**src/rtl/tape_uart_pkg.sv**
```systemverilog
// tape_uart_pkg: shared states, frame sizes and counter sizing for the tape UART transmitter.
package tape_uart_pkg;
  typedef enum logic [2:0] {IDLE, START, DATA, PARITY, STOP} tx_state_e;
  localparam int FRAME_BITS_8N1 = 10;
  localparam int FRAME_BITS_8E1 = 11;
  function automatic int div_cnt_w(input int div);
    return (div < 2) ? 1 : $clog2(div);
  endfunction
endpackage

```
**src/rtl/tape_uart_tx_if.sv**
```systemverilog
// tape_uart_tx_if: valid/ready byte handshake into the tape UART transmitter.
interface tape_uart_tx_if #(parameter int DATA_W = 8);
  logic [DATA_W-1:0] tx_data;
  logic              tx_valid;
  logic              tx_ready;
  modport master (output tx_data, tx_valid, input tx_ready);
  modport slave  (input tx_data, tx_valid, output tx_ready);
endinterface

```
**src/rtl/tape_baud_tick.sv**
```systemverilog
// tape_baud_tick: CLK_DIV divider with synchronous restart, one-cycle tick on the last clock of each bit.
module tape_baud_tick
  import tape_uart_pkg::*;
#(
  parameter int CLK_DIV = 16
) (
  input  logic clk,
  input  logic rst,
  input  logic i_restart,
  output logic o_tick
);
  localparam int W = div_cnt_w(CLK_DIV);
  localparam logic [W-1:0] LAST = W'(CLK_DIV - 1);
  logic [W-1:0] r_cnt;
  assign o_tick = (r_cnt == LAST);
  always_ff @(posedge clk or posedge rst) begin
    if (rst) r_cnt <= '0;
    else if (i_restart || o_tick) r_cnt <= '0;
    else r_cnt <= r_cnt + 1'b1;
  end
endmodule

```
**src/rtl/tape_uart_tx.sv**
```systemverilog
// tape_uart_tx: 8N1 serial transmitter fed by a valid/ready byte handshake.
// Define TAPE_UART_TX_PARITY_EN to insert an even-parity bit before the stop bit.
module tape_uart_tx
  import tape_uart_pkg::*;
#(
  parameter int CLK_DIV = 16,
  parameter int DATA_W  = 8
) (
  input  logic            clk,
  input  logic            rst,
  input  logic            ena,
  tape_uart_tx_if.slave   s_tx,
  output logic            tx_out,
  output logic            busy
);
  localparam int BW = $clog2(DATA_W + 1);
  localparam logic [BW-1:0] LAST_BIT = BW'(DATA_W - 1);
`ifdef TAPE_UART_TX_PARITY_EN
  localparam tx_state_e AFTER_DATA = PARITY;
`else
  localparam tx_state_e AFTER_DATA = STOP;
`endif
  tx_state_e         r_state, w_next;
  logic [DATA_W-1:0] r_shift;
  logic [BW-1:0]     r_bits;
  logic              w_tick, w_accept, w_restart;
`ifdef TAPE_UART_TX_PARITY_EN
  logic              r_par;
`endif
  assign s_tx.tx_ready = (r_state == IDLE) & ena & ~rst;
  assign w_accept      = s_tx.tx_valid & s_tx.tx_ready;
  assign w_restart     = (r_state == IDLE);
  assign busy          = (r_state != IDLE);
  // divider is held at zero while idle so START gets a full bit period
  tape_baud_tick #(.CLK_DIV(CLK_DIV)) u_tick (
    .clk       (clk),
    .rst       (rst),
    .i_restart (w_restart),
    .o_tick    (w_tick)
  );
  always_ff @(posedge clk or posedge rst) begin
    if (rst) r_state <= IDLE;
    else r_state <= w_next;
  end
  always_comb begin
    w_next = r_state;
    case (r_state)
      IDLE:   w_next = w_accept ? START : IDLE;
      START:  w_next = w_tick ? DATA : START;
      DATA:   w_next = (w_tick && r_bits == LAST_BIT) ? AFTER_DATA : DATA;
`ifdef TAPE_UART_TX_PARITY_EN
      PARITY: w_next = w_tick ? STOP : PARITY;
`endif
      STOP:   w_next = w_tick ? IDLE : STOP;
      default: w_next = IDLE;
    endcase
  end
  always_ff @(posedge clk or posedge rst) begin
    if (rst) begin
      r_shift <= '0;
      r_bits  <= '0;
    end else if (w_accept) begin
      r_shift <= s_tx.tx_data;
      r_bits  <= '0;
    end else if (r_state == DATA && w_tick) begin
      r_shift <= r_shift >> 1;
      r_bits  <= r_bits + 1'b1;
    end
  end
`ifdef TAPE_UART_TX_PARITY_EN
  always_ff @(posedge clk or posedge rst) begin
    if (rst) r_par <= 1'b0;
    else if (w_accept) r_par <= ^s_tx.tx_data;
  end
`endif
  // line is decoded from registered state, so async reset forces it high at once
  always_comb begin
    tx_out = (r_state == START) ? 1'b0 : (r_state == DATA) ? r_shift[0] : 1'b1;
`ifdef TAPE_UART_TX_PARITY_EN
    if (r_state == PARITY) tx_out = r_par;
`endif
  end
endmodule

```
**src/flat_wrapper.sv**
```systemverilog
// flat-port wrapper written by rule: the top's interface ports become plain ports
module tape_uart_tx_flat import tape_uart_pkg::*;
#(
  parameter int CLK_DIV = 16,
  parameter int DATA_W  = 8
)
  (clk, rst, ena, tx_out, busy, s_tx_tx_data, s_tx_tx_valid, s_tx_tx_ready);
  tape_uart_tx_if #(.DATA_W(DATA_W)) s_tx_i ();
  input  logic clk;
  input  logic rst;
  input  logic ena;
  output logic tx_out;
  output logic busy;
  input wire logic [$bits(s_tx_i.tx_data)-1:0] s_tx_tx_data;
  input wire logic [$bits(s_tx_i.tx_valid)-1:0] s_tx_tx_valid;
  output wire logic [$bits(s_tx_i.tx_ready)-1:0] s_tx_tx_ready;
  assign s_tx_i.tx_data = s_tx_tx_data;
  assign s_tx_i.tx_valid = s_tx_tx_valid;
  assign s_tx_tx_ready = s_tx_i.tx_ready;
  tape_uart_tx #(.CLK_DIV(CLK_DIV), .DATA_W(DATA_W)) u_core (.clk(clk), .rst(rst), .ena(ena), .s_tx(s_tx_i), .tx_out(tx_out), .busy(busy));
endmodule
```
**config.mk**
```make
export PLATFORM = ihp-sg13g2
export DESIGN_NAME = tape_uart_tx_flat
export DESIGN_NICKNAME = d
export VERILOG_FILES = /design/src/rtl/tape_uart_pkg.sv /design/src/rtl/tape_uart_tx_if.sv /design/src/rtl/tape_baud_tick.sv /design/src/rtl/tape_uart_tx.sv /design/src/flat_wrapper.sv
export SDC_FILE = /design/constraint.sdc
export NUM_CORES = 1
export LEC_CHECK = 0
export BUFFER_PORTS_ARGS = -buffer_cell sg13g2_buf_2
export CORE_AREA = 25 25 88 91
export CTS_CLUSTER_SIZE = 6
export DETAILED_ROUTE_END_ITERATION = 6
export DIE_AREA = 0 0 113 116
export PLACE_DENSITY = 0.72
export SLEW_MARGIN = 10
export SYNTH_ARGS = -nofsm -noshare
export SYNTH_HDL_FRONTEND = slang
export SYNTH_SLANG_ARGS = --single-unit
export TNS_END_PERCENT = 10
```
**constraint.sdc**
```tcl
create_clock -name clk -period 1.35 [get_ports clk]
set_input_delay 0.135 -clock clk [delete_from_list [all_inputs] [get_ports clk]]
set_output_delay 0.135 -clock clk [all_outputs]
set_load 0.01 [all_outputs]
```
==> reports/metrics.cfg, run 1 <==
[run_status]
outcome = completed

[floorplanning]
rows = 17
core_area_um2 = 4010
die_area_um2 = 13110
ios = 15
tap_cells = 0
die_w_um = 113
initial_core_util_pct = 40.36
die_y_um = 116

[clock_network]
tritoncts = built
htreeDepth = 2
cts-root-buf = buf_2
clock_path_buffers = 2
cts_resized = 0
postCtsSetupBuffers = 0
postCtsHoldBufs = 0
cts_sinks = 19
numCtsBuffers = 5
clk_pin_slew_ps = 60
clk_latency_ps = 190

[sta]
hold_viol = 0
slew_viol_final = 0
skew_ps = 4.868
worstMarginPinSlew_ps = 216.1
hold_ws_ps = 113.9
fin_tns_setup_ps = 0
max_freq_mhz = 879.2
setup_viol = 0
fin_crit_ps = 1137
period_share_pct = 84.25
timing.slew.headroom_pct = 91.38
fanout_violations = 0
rsz0062_at_grt = false

[logic_synthesis]
yosysTopAreaCell = dfrbpq_1
syn-cell-area_um2 = 1618
ys_seq_elements = 19
synth_most_common_cell = dfrbpq_1
yosys_most_used_dff = dfrbpq_1
synth_top_area_share_pct = 57.52
ys_top_cells_by_count = dfrbpq_1, o21ai_1, inv_1, nor2_1, a22oi_1
synthCells = 93
synth_area_leaders = dfrbpq_1, o21ai_1, a22oi_1
yosysWarnings = 1
synth.avg_cell_area_um2 = 17.40
synth_fp_nets = 105
synth_cell_types = 22
yosysSeqAreaShare_pct = 57.52

[grt]
grt_pass1_wl_um = 4276
overflow = 0
grt_pass1_vias = 702
grt_max_degree = 9
grt_usage_pct = 3.061
antenna_found_initial = 0

[min_path]
hold_path.startpoint = s_tx_tx_data[7]
min_to = u_core.r_shift[7]
hp-class = in2reg
holdPathStages = 3

[layout]
area_delta_synth_final_pct = 11.77
seqCellArea_um2 = 930.8
n_fill_cell = 248
nets = 129
antenna_cells = 0
multi_input_area_um2 = 591.5
drive_gt1_share_pct = 20.69

[drt]
wire_per_inst_um = 22.67
first_pass_iters = 4
num_vias = 686
drt_iter0_drc = 36
wl_um = 2630
drcViolationCount = 0
via_per_inst = 5.914
antenna_left = 0

[placed_design]
gp_congestion = 0.4871
io_buffers = 14
place.detailed.hpwl_um = 2084

[setup_path]
crit_path_max_fanout = 8
critPathCaptureType = flip-flop
r2r_end = u_core.r_shift[1]
worst_ep_required_time_ps = 1420
reg2reg_depth = 5
arrival_ps = 1210
worstSetupPathType = reg2reg
timing.rr.start = u_core.r_state[2]
slowest_stage = dfrbpq_1
worstPathCellList = nor3_2, and3_2, or2_2, buf_1, o21ai_1
startpoint_type = flip-flop
reg2reg_slack_ps = 210
cp_slowest_stage_delay_ps = 250

[power_and_ir_drop]
p_leak_nw = 143.5
irDropWorstVdd_mv = 3.649
powerDensity_nw_per_um2 = 545.1

[job]
maxCapViolations = 0

## worst max-delay path: cells and delay by family, from the launching register on
family                 cells  cell delay (ps)
AND/OR/NAND/NOR            3              520
flip-flops                 1              250
buffers and inverters      1              160
AO/OA/AOI/OAI              1               80
## logic make-up after synthesis
| logic type | synth area share (%) |
|---|---|
| mux | 1.121 |
| compound gates | 11.98 |
| simple gates | 18.95 |
| xor+xnor | 4.485 |
| buf+inv | 5.943 |
| flops | 57.52 |
## worst max path at each step
| stage | startpoint | endpoint | slack (ps) | depth (start not counted) |
|---|---|---|---|---|
| final | u_core.r_state[2] | u_core.r_shift[1] | 210 | 5 |
| after global routing | u_core.r_state[2] | u_core.r_shift[5] | 90 | 5 |
| after CTS | u_core.r_state[2] | u_core.r_shift[7] | 210 | 5 |
| after detailed placement | u_core.r_state[2] | u_core.r_shift[7] | 210 | 5 |
| after global placement | u_core.r_state[2] | u_core.r_shift[5] | 260 | 5 |
| after floorplan | u_core.u_tick.r_cnt[0] | u_core.r_bits[3] | 250 | 5 |
## through the flow
stage | total power [mW] | util [%] | worst slack, ps | instances | cell area, um2
6_report | 0.9862 | 45.11 | 212.6 | 116 | 1809
3_5_place_dp | 0.8079 | 43.85 | 214.1 | 110 | 1758
5_1_grt | 1.016 | 45.11 | 86.99 | 116 | 1809
4_1_cts | 0.9898 | 45.11 | 208.9 | 116 | 1809
2_1_floorplan | 0.7865 | - | 253.6 | 93 | 1618
3_3_place_gp | 0.8063 | 43.85 | 257.4 | 110 | 1758
## registers in the layout, summed over array words and instances, names as in the netlist
name,flops
u_core.u_tick.r_cnt,4
u_core.r_bits,4
u_core.r_shift,8
u_core.r_state,3
## power by group
part	switching (mW)	internal (mW)
registers	0.00422	0.746
logic	0.0238	0.0222
clock network	0.114	0.0758
## final cells by class
class,count,share of cell area [%]
flip-flops and latches,19,51.45
multi-input cells,59,32.70
repair buffers,20,9.428
inverters,12,3.611
clock buffers,5,2.508
clock inverters,1,0.3009
## cells in the final DEF, fill, tap and decap left out, drive strengths merged, types with 2 or more instances in the layout
cell type | netlist | final
o21ai | 13 | 13
xnor2 | 3 | 3
nor3 | 2 | 2
xor2 | 2 | 2
nand2b | 4 | 4
buf | 3 | 25
dfrbpq | 19 | 19
nand2 | 5 | 5
nor4 | 2 | 2
nand3 | 3 | 3
a22oi | 7 | 7
nand4 | 3 | 3
nor2 | 10 | 10
inv | 12 | 13
## layer usage
| metal | up-vias | wire [um] | global-route usage, % |
|---|---|---|---|
| Metal2 | 297 | 1452 | 7.947 |
| Metal3 | 15 | 1115 | 4.619 |
| Metal1 | 374 | - | - |
| Metal4 | 0 | 63 | 0 |
| Metal5 | - | 0 | 0 |
Note: power is estimated with default switching activity, not from simulation.
==> run 2, diff against run 1 <==
- ABC_AREA: not set -> 1
- PLACE_DENSITY: 0.72 -> 0.77
- clock period: 1.35 -> 1 ns (I/O delays scaled with it)
==> run 2 against run 1 <==
Utilization up 4.1 points. Non-clock buffer count up 8. Power grew 28%. Via count grew 12%. Flip-flop and latch count unchanged. Combinational power shrank 27%. Clock power rose by 36%. Routed wire length rose by 9.1%. Final area increased by 9.1%. Critical endpoint is now u_core.r_shift[7]. Largest cell class unchanged. Largest power group unchanged.
==> reports/metrics.cfg, run 2 <==
[sta]
fanout_violations = 0  ; unchanged
skew_ps = 5.605  ; +0.7374 ps
setup_viol = 0  ; unchanged
hold_viol = 0  ; unchanged
fin_tns_setup_ps = 0  ; unchanged
worst_slack_ps = 75.12  ; -137.4 ps
worstMarginPinSlew_ps = 149.5  ; -66.65 ps
rsz0062_at_grt = true
max_freq_mhz = 1081  ; +23%
period_share_pct = 92.49  ; +8.2 points
timing.slew.headroom_pct = 94.04  ; +2.7 points
slew_viol_final = 0  ; unchanged
fin_crit_ps = 924.9  ; -212.6 ps

[logic_synthesis]
ys_seq_elements = 19  ; unchanged
synth_fp_nets = 118  ; +12%
synth_cell_types = 20  ; -9.1%
yosysWarnings = 1  ; unchanged
synth.avg_cell_area_um2 = 16.19  ; -7.0%
synth_most_common_cell = nand3_1
ys_top_cells_by_count = nand3_1, dfrbpq_1, inv_1, nand2_1, o21ai_1
yosysTopAreaCell = dfrbpq_1
yosysSeqAreaShare_pct = 54.23  ; -3.3 points
synthCells = 106  ; +14%
syn-cell-area_um2 = 1716  ; +6.1%
yosys_most_used_dff = dfrbpq_1
synth_area_leaders = dfrbpq_1, nand3_1, nand2_1
synth_top_area_share_pct = 54.23  ; -3.3 points

[run_status]
outcome = completed

[floorplanning]
die_y_um = 116  ; unchanged
die_w_um = 113  ; unchanged
initial_core_util_pct = 42.81  ; +2.4 points
tap_cells = 0  ; unchanged
rows = 17  ; unchanged
die_area_um2 = 13110  ; unchanged
core_area_um2 = 4010  ; unchanged
ios = 15  ; unchanged

[setup_path]
arrival_ps = 980  ; -230 ps
worstSetupPathType = reg2reg
cp_top_family = simple AND/OR/NAND/NOR gates
reg2reg_slack_ps = 80  ; -140 ps
worstPathCellList = nor3_2, inv_2, nor2b_2, buf_1, nand3_1, o21ai_1
crit_path_max_fanout = 4  ; -4
critPathBufInv = 2  ; +1
startpoint_type = flip-flop
timing.rr.start = u_core.r_state[0]
cp_slowest_stage_delay_ps = 210  ; -40 ps
slowest_stage = dfrbpq_1
worst_ep_required_time_ps = 1060  ; -360 ps
critPathCaptureType = flip-flop
reg2reg_depth = 6  ; +1
r2r_end = u_core.r_shift[7]

[layout]
antenna_cells = 0  ; unchanged
largest_reg_flops = 8  ; unchanged
area_delta_synth_final_pct = 15.01
top_regs = u_core.r_shift x8, u_core.r_bits x4, u_core.u_tick.r_cnt x4
nets = 150  ; +16%
largest-register = u_core.r_shift
final_cell_mix = nand3_1, buf_2, dfrbpq_1
final_common_cell = nand3_1
n_fill_cell = 248  ; unchanged
drive_gt1_share_pct = 25.55  ; +4.9 points

[min_path]
hp-class = in2reg
hold_path.startpoint = s_tx_tx_data[7]
holdPathStages = 3  ; unchanged
min_to = u_core.r_shift[7]

[grt]
antenna_found_initial = 0  ; unchanged
grtUsagemetal4_pct = 0  ; unchanged
grt_max_degree = 9  ; unchanged
grt-busiest-layer = Metal2
grt_pass1_wl_um = 4716  ; +10%
grt_use_metal3_pct = 5.767  ; +1.1 points
grt_pass1_vias = 826  ; +18%
use_metal2_pct = 7.736  ; -0.21 points
overflow = 0  ; unchanged
grt_usage_pct = 3.335  ; +0.27 points

[placed_design]
gp_congestion = 0.5303  ; +8.9%
place.detailed.hpwl_um = 2337  ; +12%
pre_cts_slack_ps = 44.01  ; -170.1 ps
io_buffers = 14  ; unchanged

[drt]
antenna_left = 0  ; unchanged
drcViolationCount = 0  ; unchanged
first_pass_iters = 4  ; unchanged
wl_um = 2870  ; +9.1%
via_per_inst = 5.591  ; -5.5%
drt_iter0_drc = 32  ; -11%
wire_per_inst_um = 20.95  ; -7.6%
num_vias = 766  ; +12%

[clock_network]
clk_pin_slew_ps = 60  ; about the same
htreeDepth = 2  ; unchanged
cts-root-buf = buf_2
clk_latency_ps = 190  ; about the same
cts_sinks = 19  ; unchanged
tritoncts = built
clock_path_buffers = 2  ; unchanged
numCtsBuffers = 5  ; unchanged

[power_and_ir_drop]
p_leak_nw = 134.2  ; -6.5%
irDropWorstVdd_mv = 2.976  ; -18%
powerDensity_nw_per_um2 = 641.5  ; +18%

[job]
maxCapViolations = 0  ; unchanged

run 2: worst max-delay path by stage:
stage,startpoint,slack (ps),cells after the start,endpoint
final,u_core.r_state[0],80,6,u_core.r_shift[7]
after global routing,u_core.u_tick.r_cnt[0],-2,7,u_core.r_shift[2]
after CTS,u_core.r_state[0],20,4,s_tx_tx_ready
after detailed placement,u_core.r_state[0],40,6,u_core.r_shift[1]
after global placement,u_core.r_state[0],90,6,u_core.r_shift[0]
after floorplan,u_core.r_state[1],170,6,u_core.r_bits[1]
run 2: repair_timing:
item                       CTS  global route
setup buffers                1             2
setup endpoints to repair    1             6
resized for setup            0             2
pin swaps                    1             0
cloned                       0             0
hold endpoints to repair     0             0
hold buffers                 0             0
run 2: report_power, final:
group / switching [mW] / total (mW) / internal [mW]
clock network: 0.157 / 0.259 / 0.102
logic: 0.0178 / 0.0338 / 0.0161
registers: 0.000300 / 0.973 / 0.973
run 2: kinds of logic (layout without fill, tap and decap cells):
| group | Yosys count | in the layout | share of synthesized area, % |
|---|---|---|---|
| flip-flops | 19 | 19 | 54.23 |
| AO/OA/AOI/OAI | 11 | 11 | 5.814 |
| XOR/XNOR | 3 | 3 | 2.537 |
| buffers and inverters | 17 | 48 | 7.294 |
| AND/OR/NAND/NOR | 56 | 56 | 30.13 |
run 2: area by class of cell:
cell class                 count  area (um2)  area share (%)
sequential                    19       932.6           47.24
multi-input combinational     70       660.4           33.46
timing repair buffer          28       252.2           12.78
clock buffer                   5       45.36           2.298
inverter                      14       78.02           3.952
clock inverter                 1       5.443          0.2757
run 2: layer usage:
| layer | share of wire (%) | up-vias | routed length [um] |
|---|---|---|---|
| Metal1 | - | 431 | - |
| Metal2 | 54 | 327 | 1539 |
| Metal3 | 45 | 8 | 1300 |
| Metal4 | 1.1 | 0 | 31 |
| Metal5 | 0 | - | 0 |
run 2: tightest hold or removal path: cells and delay by family:
kind	cells	cell delay, ps
buf+inv	1	60
simple gates	1	50
compound gates	1	40
run 2: per-stage QoR:
step                power, mW  hold WS [ps]  cell area (um2)  std cells  util, %
floorplan               1.001         205.5             1716        106        -
global placement        1.020         269.3             1898        128    47.33
detailed placement      1.021         275.9             1898        128    47.33
CTS                     1.272         92.78             1956        135    48.78
global route            1.303         78.75             1974        137    49.23
finish                  1.266         101.7             1974        137    49.23
==> run 3, diff against run 2 <==
- CTS_BUF_LIST: not set -> sg13g2_buf_8
- PLACE_DENSITY: 0.77 -> not set
- PLACE_DENSITY_LB_ADDON: not set -> 0.3
==> run 3 against run 2 <==
First-iteration DRC count increased by 9.4%. Clock-buffer cell count is the same. Register-to-register slack is essentially flat.
==> reports/metrics.cfg, run 3 (synthesis gave the netlist of run 2 again) <==
[clock_network]
clk_latency_ps = 140  ; -50 ps
postCtsHoldBufs = 0  ; unchanged
clk_pin_slew_ps = 20  ; -40 ps
clock_path_buffers = 2  ; unchanged
tritoncts = built
cts_sinks = 19  ; unchanged
htreeDepth = 2  ; unchanged
numCtsBuffers = 5  ; unchanged
cts-root-buf = buf_8

[placed_design]
postPlaceCellArea_um2 = 1900  ; about the same
io_buffers = 14  ; unchanged
gp_congestion = 0.4948  ; -6.7%
place_inst = 128  ; unchanged
place.detailed.hpwl_um = 2264  ; -3.1%

[power_and_ir_drop]
powerDensity_nw_per_um2 = 765.4  ; +19%
power.total_mw = 1.578  ; +25%
irDropWorstVdd_mv = 7.499  ; +150%
p_leak_nw = 133.6  ; -0.46%

[grt]
grt_usage_pct = 3.350  ; +0.016 points
antenna_found_initial = 0  ; unchanged
overflow = 0  ; unchanged
grt_pass1_vias = 819  ; -0.85%
grt_max_degree = 9  ; unchanged
grt_pass1_wl_um = 4730  ; +0.30%

[sta]
worstMarginPinSlew_ps = 184.6  ; +35.09 ps
hold_viol = 0  ; unchanged
hold_ws_ps = 133.1  ; +31.40 ps
fin_crit_ps = 925.2  ; +0.3343 ps
fanout_violations = 0  ; unchanged
period_share_pct = 92.52  ; about the same
max_freq_mhz = 1081  ; about the same
skew_ps = 0.3786  ; -5.227 ps
slew_viol_final = 0  ; unchanged
timing.slew.headroom_pct = 92.64  ; -1.4 points
rsz0062_at_grt = true
setup_viol = 0  ; unchanged

[setup_path]
timing.rr.start = u_core.r_state[1]
r2r_end = u_core.r_shift[0]
critPathCaptureType = flip-flop
crit_path_max_fanout = 7  ; +3
reg2reg_depth = 6  ; unchanged
worst_ep_required_time_ps = 1020  ; -40 ps
startpoint_type = flip-flop
reg2reg_slack_ps = 70  ; about the same
worstSetupPathType = reg2reg
crit_start = u_core.r_state[1]
arrival_ps = 950  ; -30 ps

[min_path]
holdPathStages = 3  ; unchanged
min_to = u_core.r_shift[7]
hold_path.startpoint = s_tx_tx_data[7]
hp-class = in2reg

[drt]
first_pass_iters = 4  ; unchanged
drcViolationCount = 0  ; unchanged
wl_metal4_um = 27  ; -13%
metal3_length_um = 1289  ; -0.85%
antenna_left = 0  ; unchanged
drt-metal2-wl_um = 1494  ; -2.9%
wl_um = 2811  ; -2.1%
num_vias = 767  ; +0.13%
wire_per_inst_um = 20.37  ; -2.8%
drt_iter0_drc = 35  ; +9.4%
via_per_inst = 5.558  ; -0.60%

[layout]
final_area_um2 = 2061  ; +4.4%
largest_reg_flops = 8  ; unchanged
n_fill_cell = 233  ; -6.0%
final_common_cell = nand3_1
final_cell_mix = nand3_1, buf_2, dfrbpq_1
finalNonFillerCells = 138  ; +0.73%
largest-register = u_core.r_shift
nets = 151  ; +0.67%
area_delta_synth_final_pct = 20.08
antenna_cells = 0  ; unchanged
drive_gt1_share_pct = 26.09  ; +0.54 points
top_regs = u_core.r_shift x8, u_core.r_bits x4, u_core.u_tick.r_cnt x4

[floorplanning]
rows = 17  ; unchanged
die_w_um = 113  ; unchanged
die_area_um2 = 13110  ; unchanged
die_y_um = 116  ; unchanged
ios = 15  ; unchanged
core_area_um2 = 4010  ; unchanged
tap_cells = 0  ; unchanged
initial_core_util_pct = 42.81  ; unchanged

[run_status]
outcome = completed

[job]
maxCapViolations = 0  ; unchanged

-- run 3: worst max-delay path: stages (launching register included) --
cell and delay (ps):
dfrbpq_1 200, inv_1 60, nor3_2 130, nor2b_2 210
buf_8 120, nand2_1 50, nand3_1 40
-- run 3: where the power goes --
group / internal (mW) / switching, mW
clock: 0.370 / 0.193
combinational: 0.0160 / 0.0169
sequential: 0.980 / 0.000316
total: 1.37 / 0.211
-- run 3: layout make-up --
| cell class | count | area (um2) | share of cell area, % |
|---|---|---|---|
| Sequential cell | 19 | 932.6 | 45.25 |
| Multi-Input combinational cell | 70 | 660.4 | 32.04 |
| Timing Repair Buffer | 29 | 266.7 | 12.94 |
| Clock buffer | 5 | 117.9 | 5.722 |
| Inverter | 14 | 78.02 | 3.785 |
| Clock inverter | 1 | 5.443 | 0.2641 |
-- run 3: worst max-delay path by stage --
stage	cells after the start	end	slack, ps
finish	6	u_core.r_shift[0]	70
global route	5	u_core.r_shift[0]	-10
CTS	5	s_tx_tx_ready	10
detailed placement	5	u_core.r_shift[0]	50
global placement	4	u_core.r_bits[0]	90
floorplan	6	u_core.r_bits[1]	170
-- run 3: metal layers --
layer	track usage, %	share of wire [%]	vias up
Metal5	0	0	-
Metal4	0	0.96	0
Metal3	5.599	46	6
Metal2	8.017	53	325
Metal1	-	-	436
-- run 3: stage by stage --
step / worst slack, ps / TNS, ps / utilization (%)
floorplan: 171.1 / 0 / -
global placement: 92.85 / 0 / 47.38
detailed placement: 53.86 / 0 / 47.38
CTS: 14.06 / 0 / 50.45
global route: -13.42 / -56.26 / 51.40
finish: 74.78 / 0 / 51.40
-- run 3: repair_timing --
action,4_1_cts,5_1_grt
gates resized for setup,0,3
setup buffers,0,4
setup endpoints to repair,0,9
hold endpoints to repair,0,0
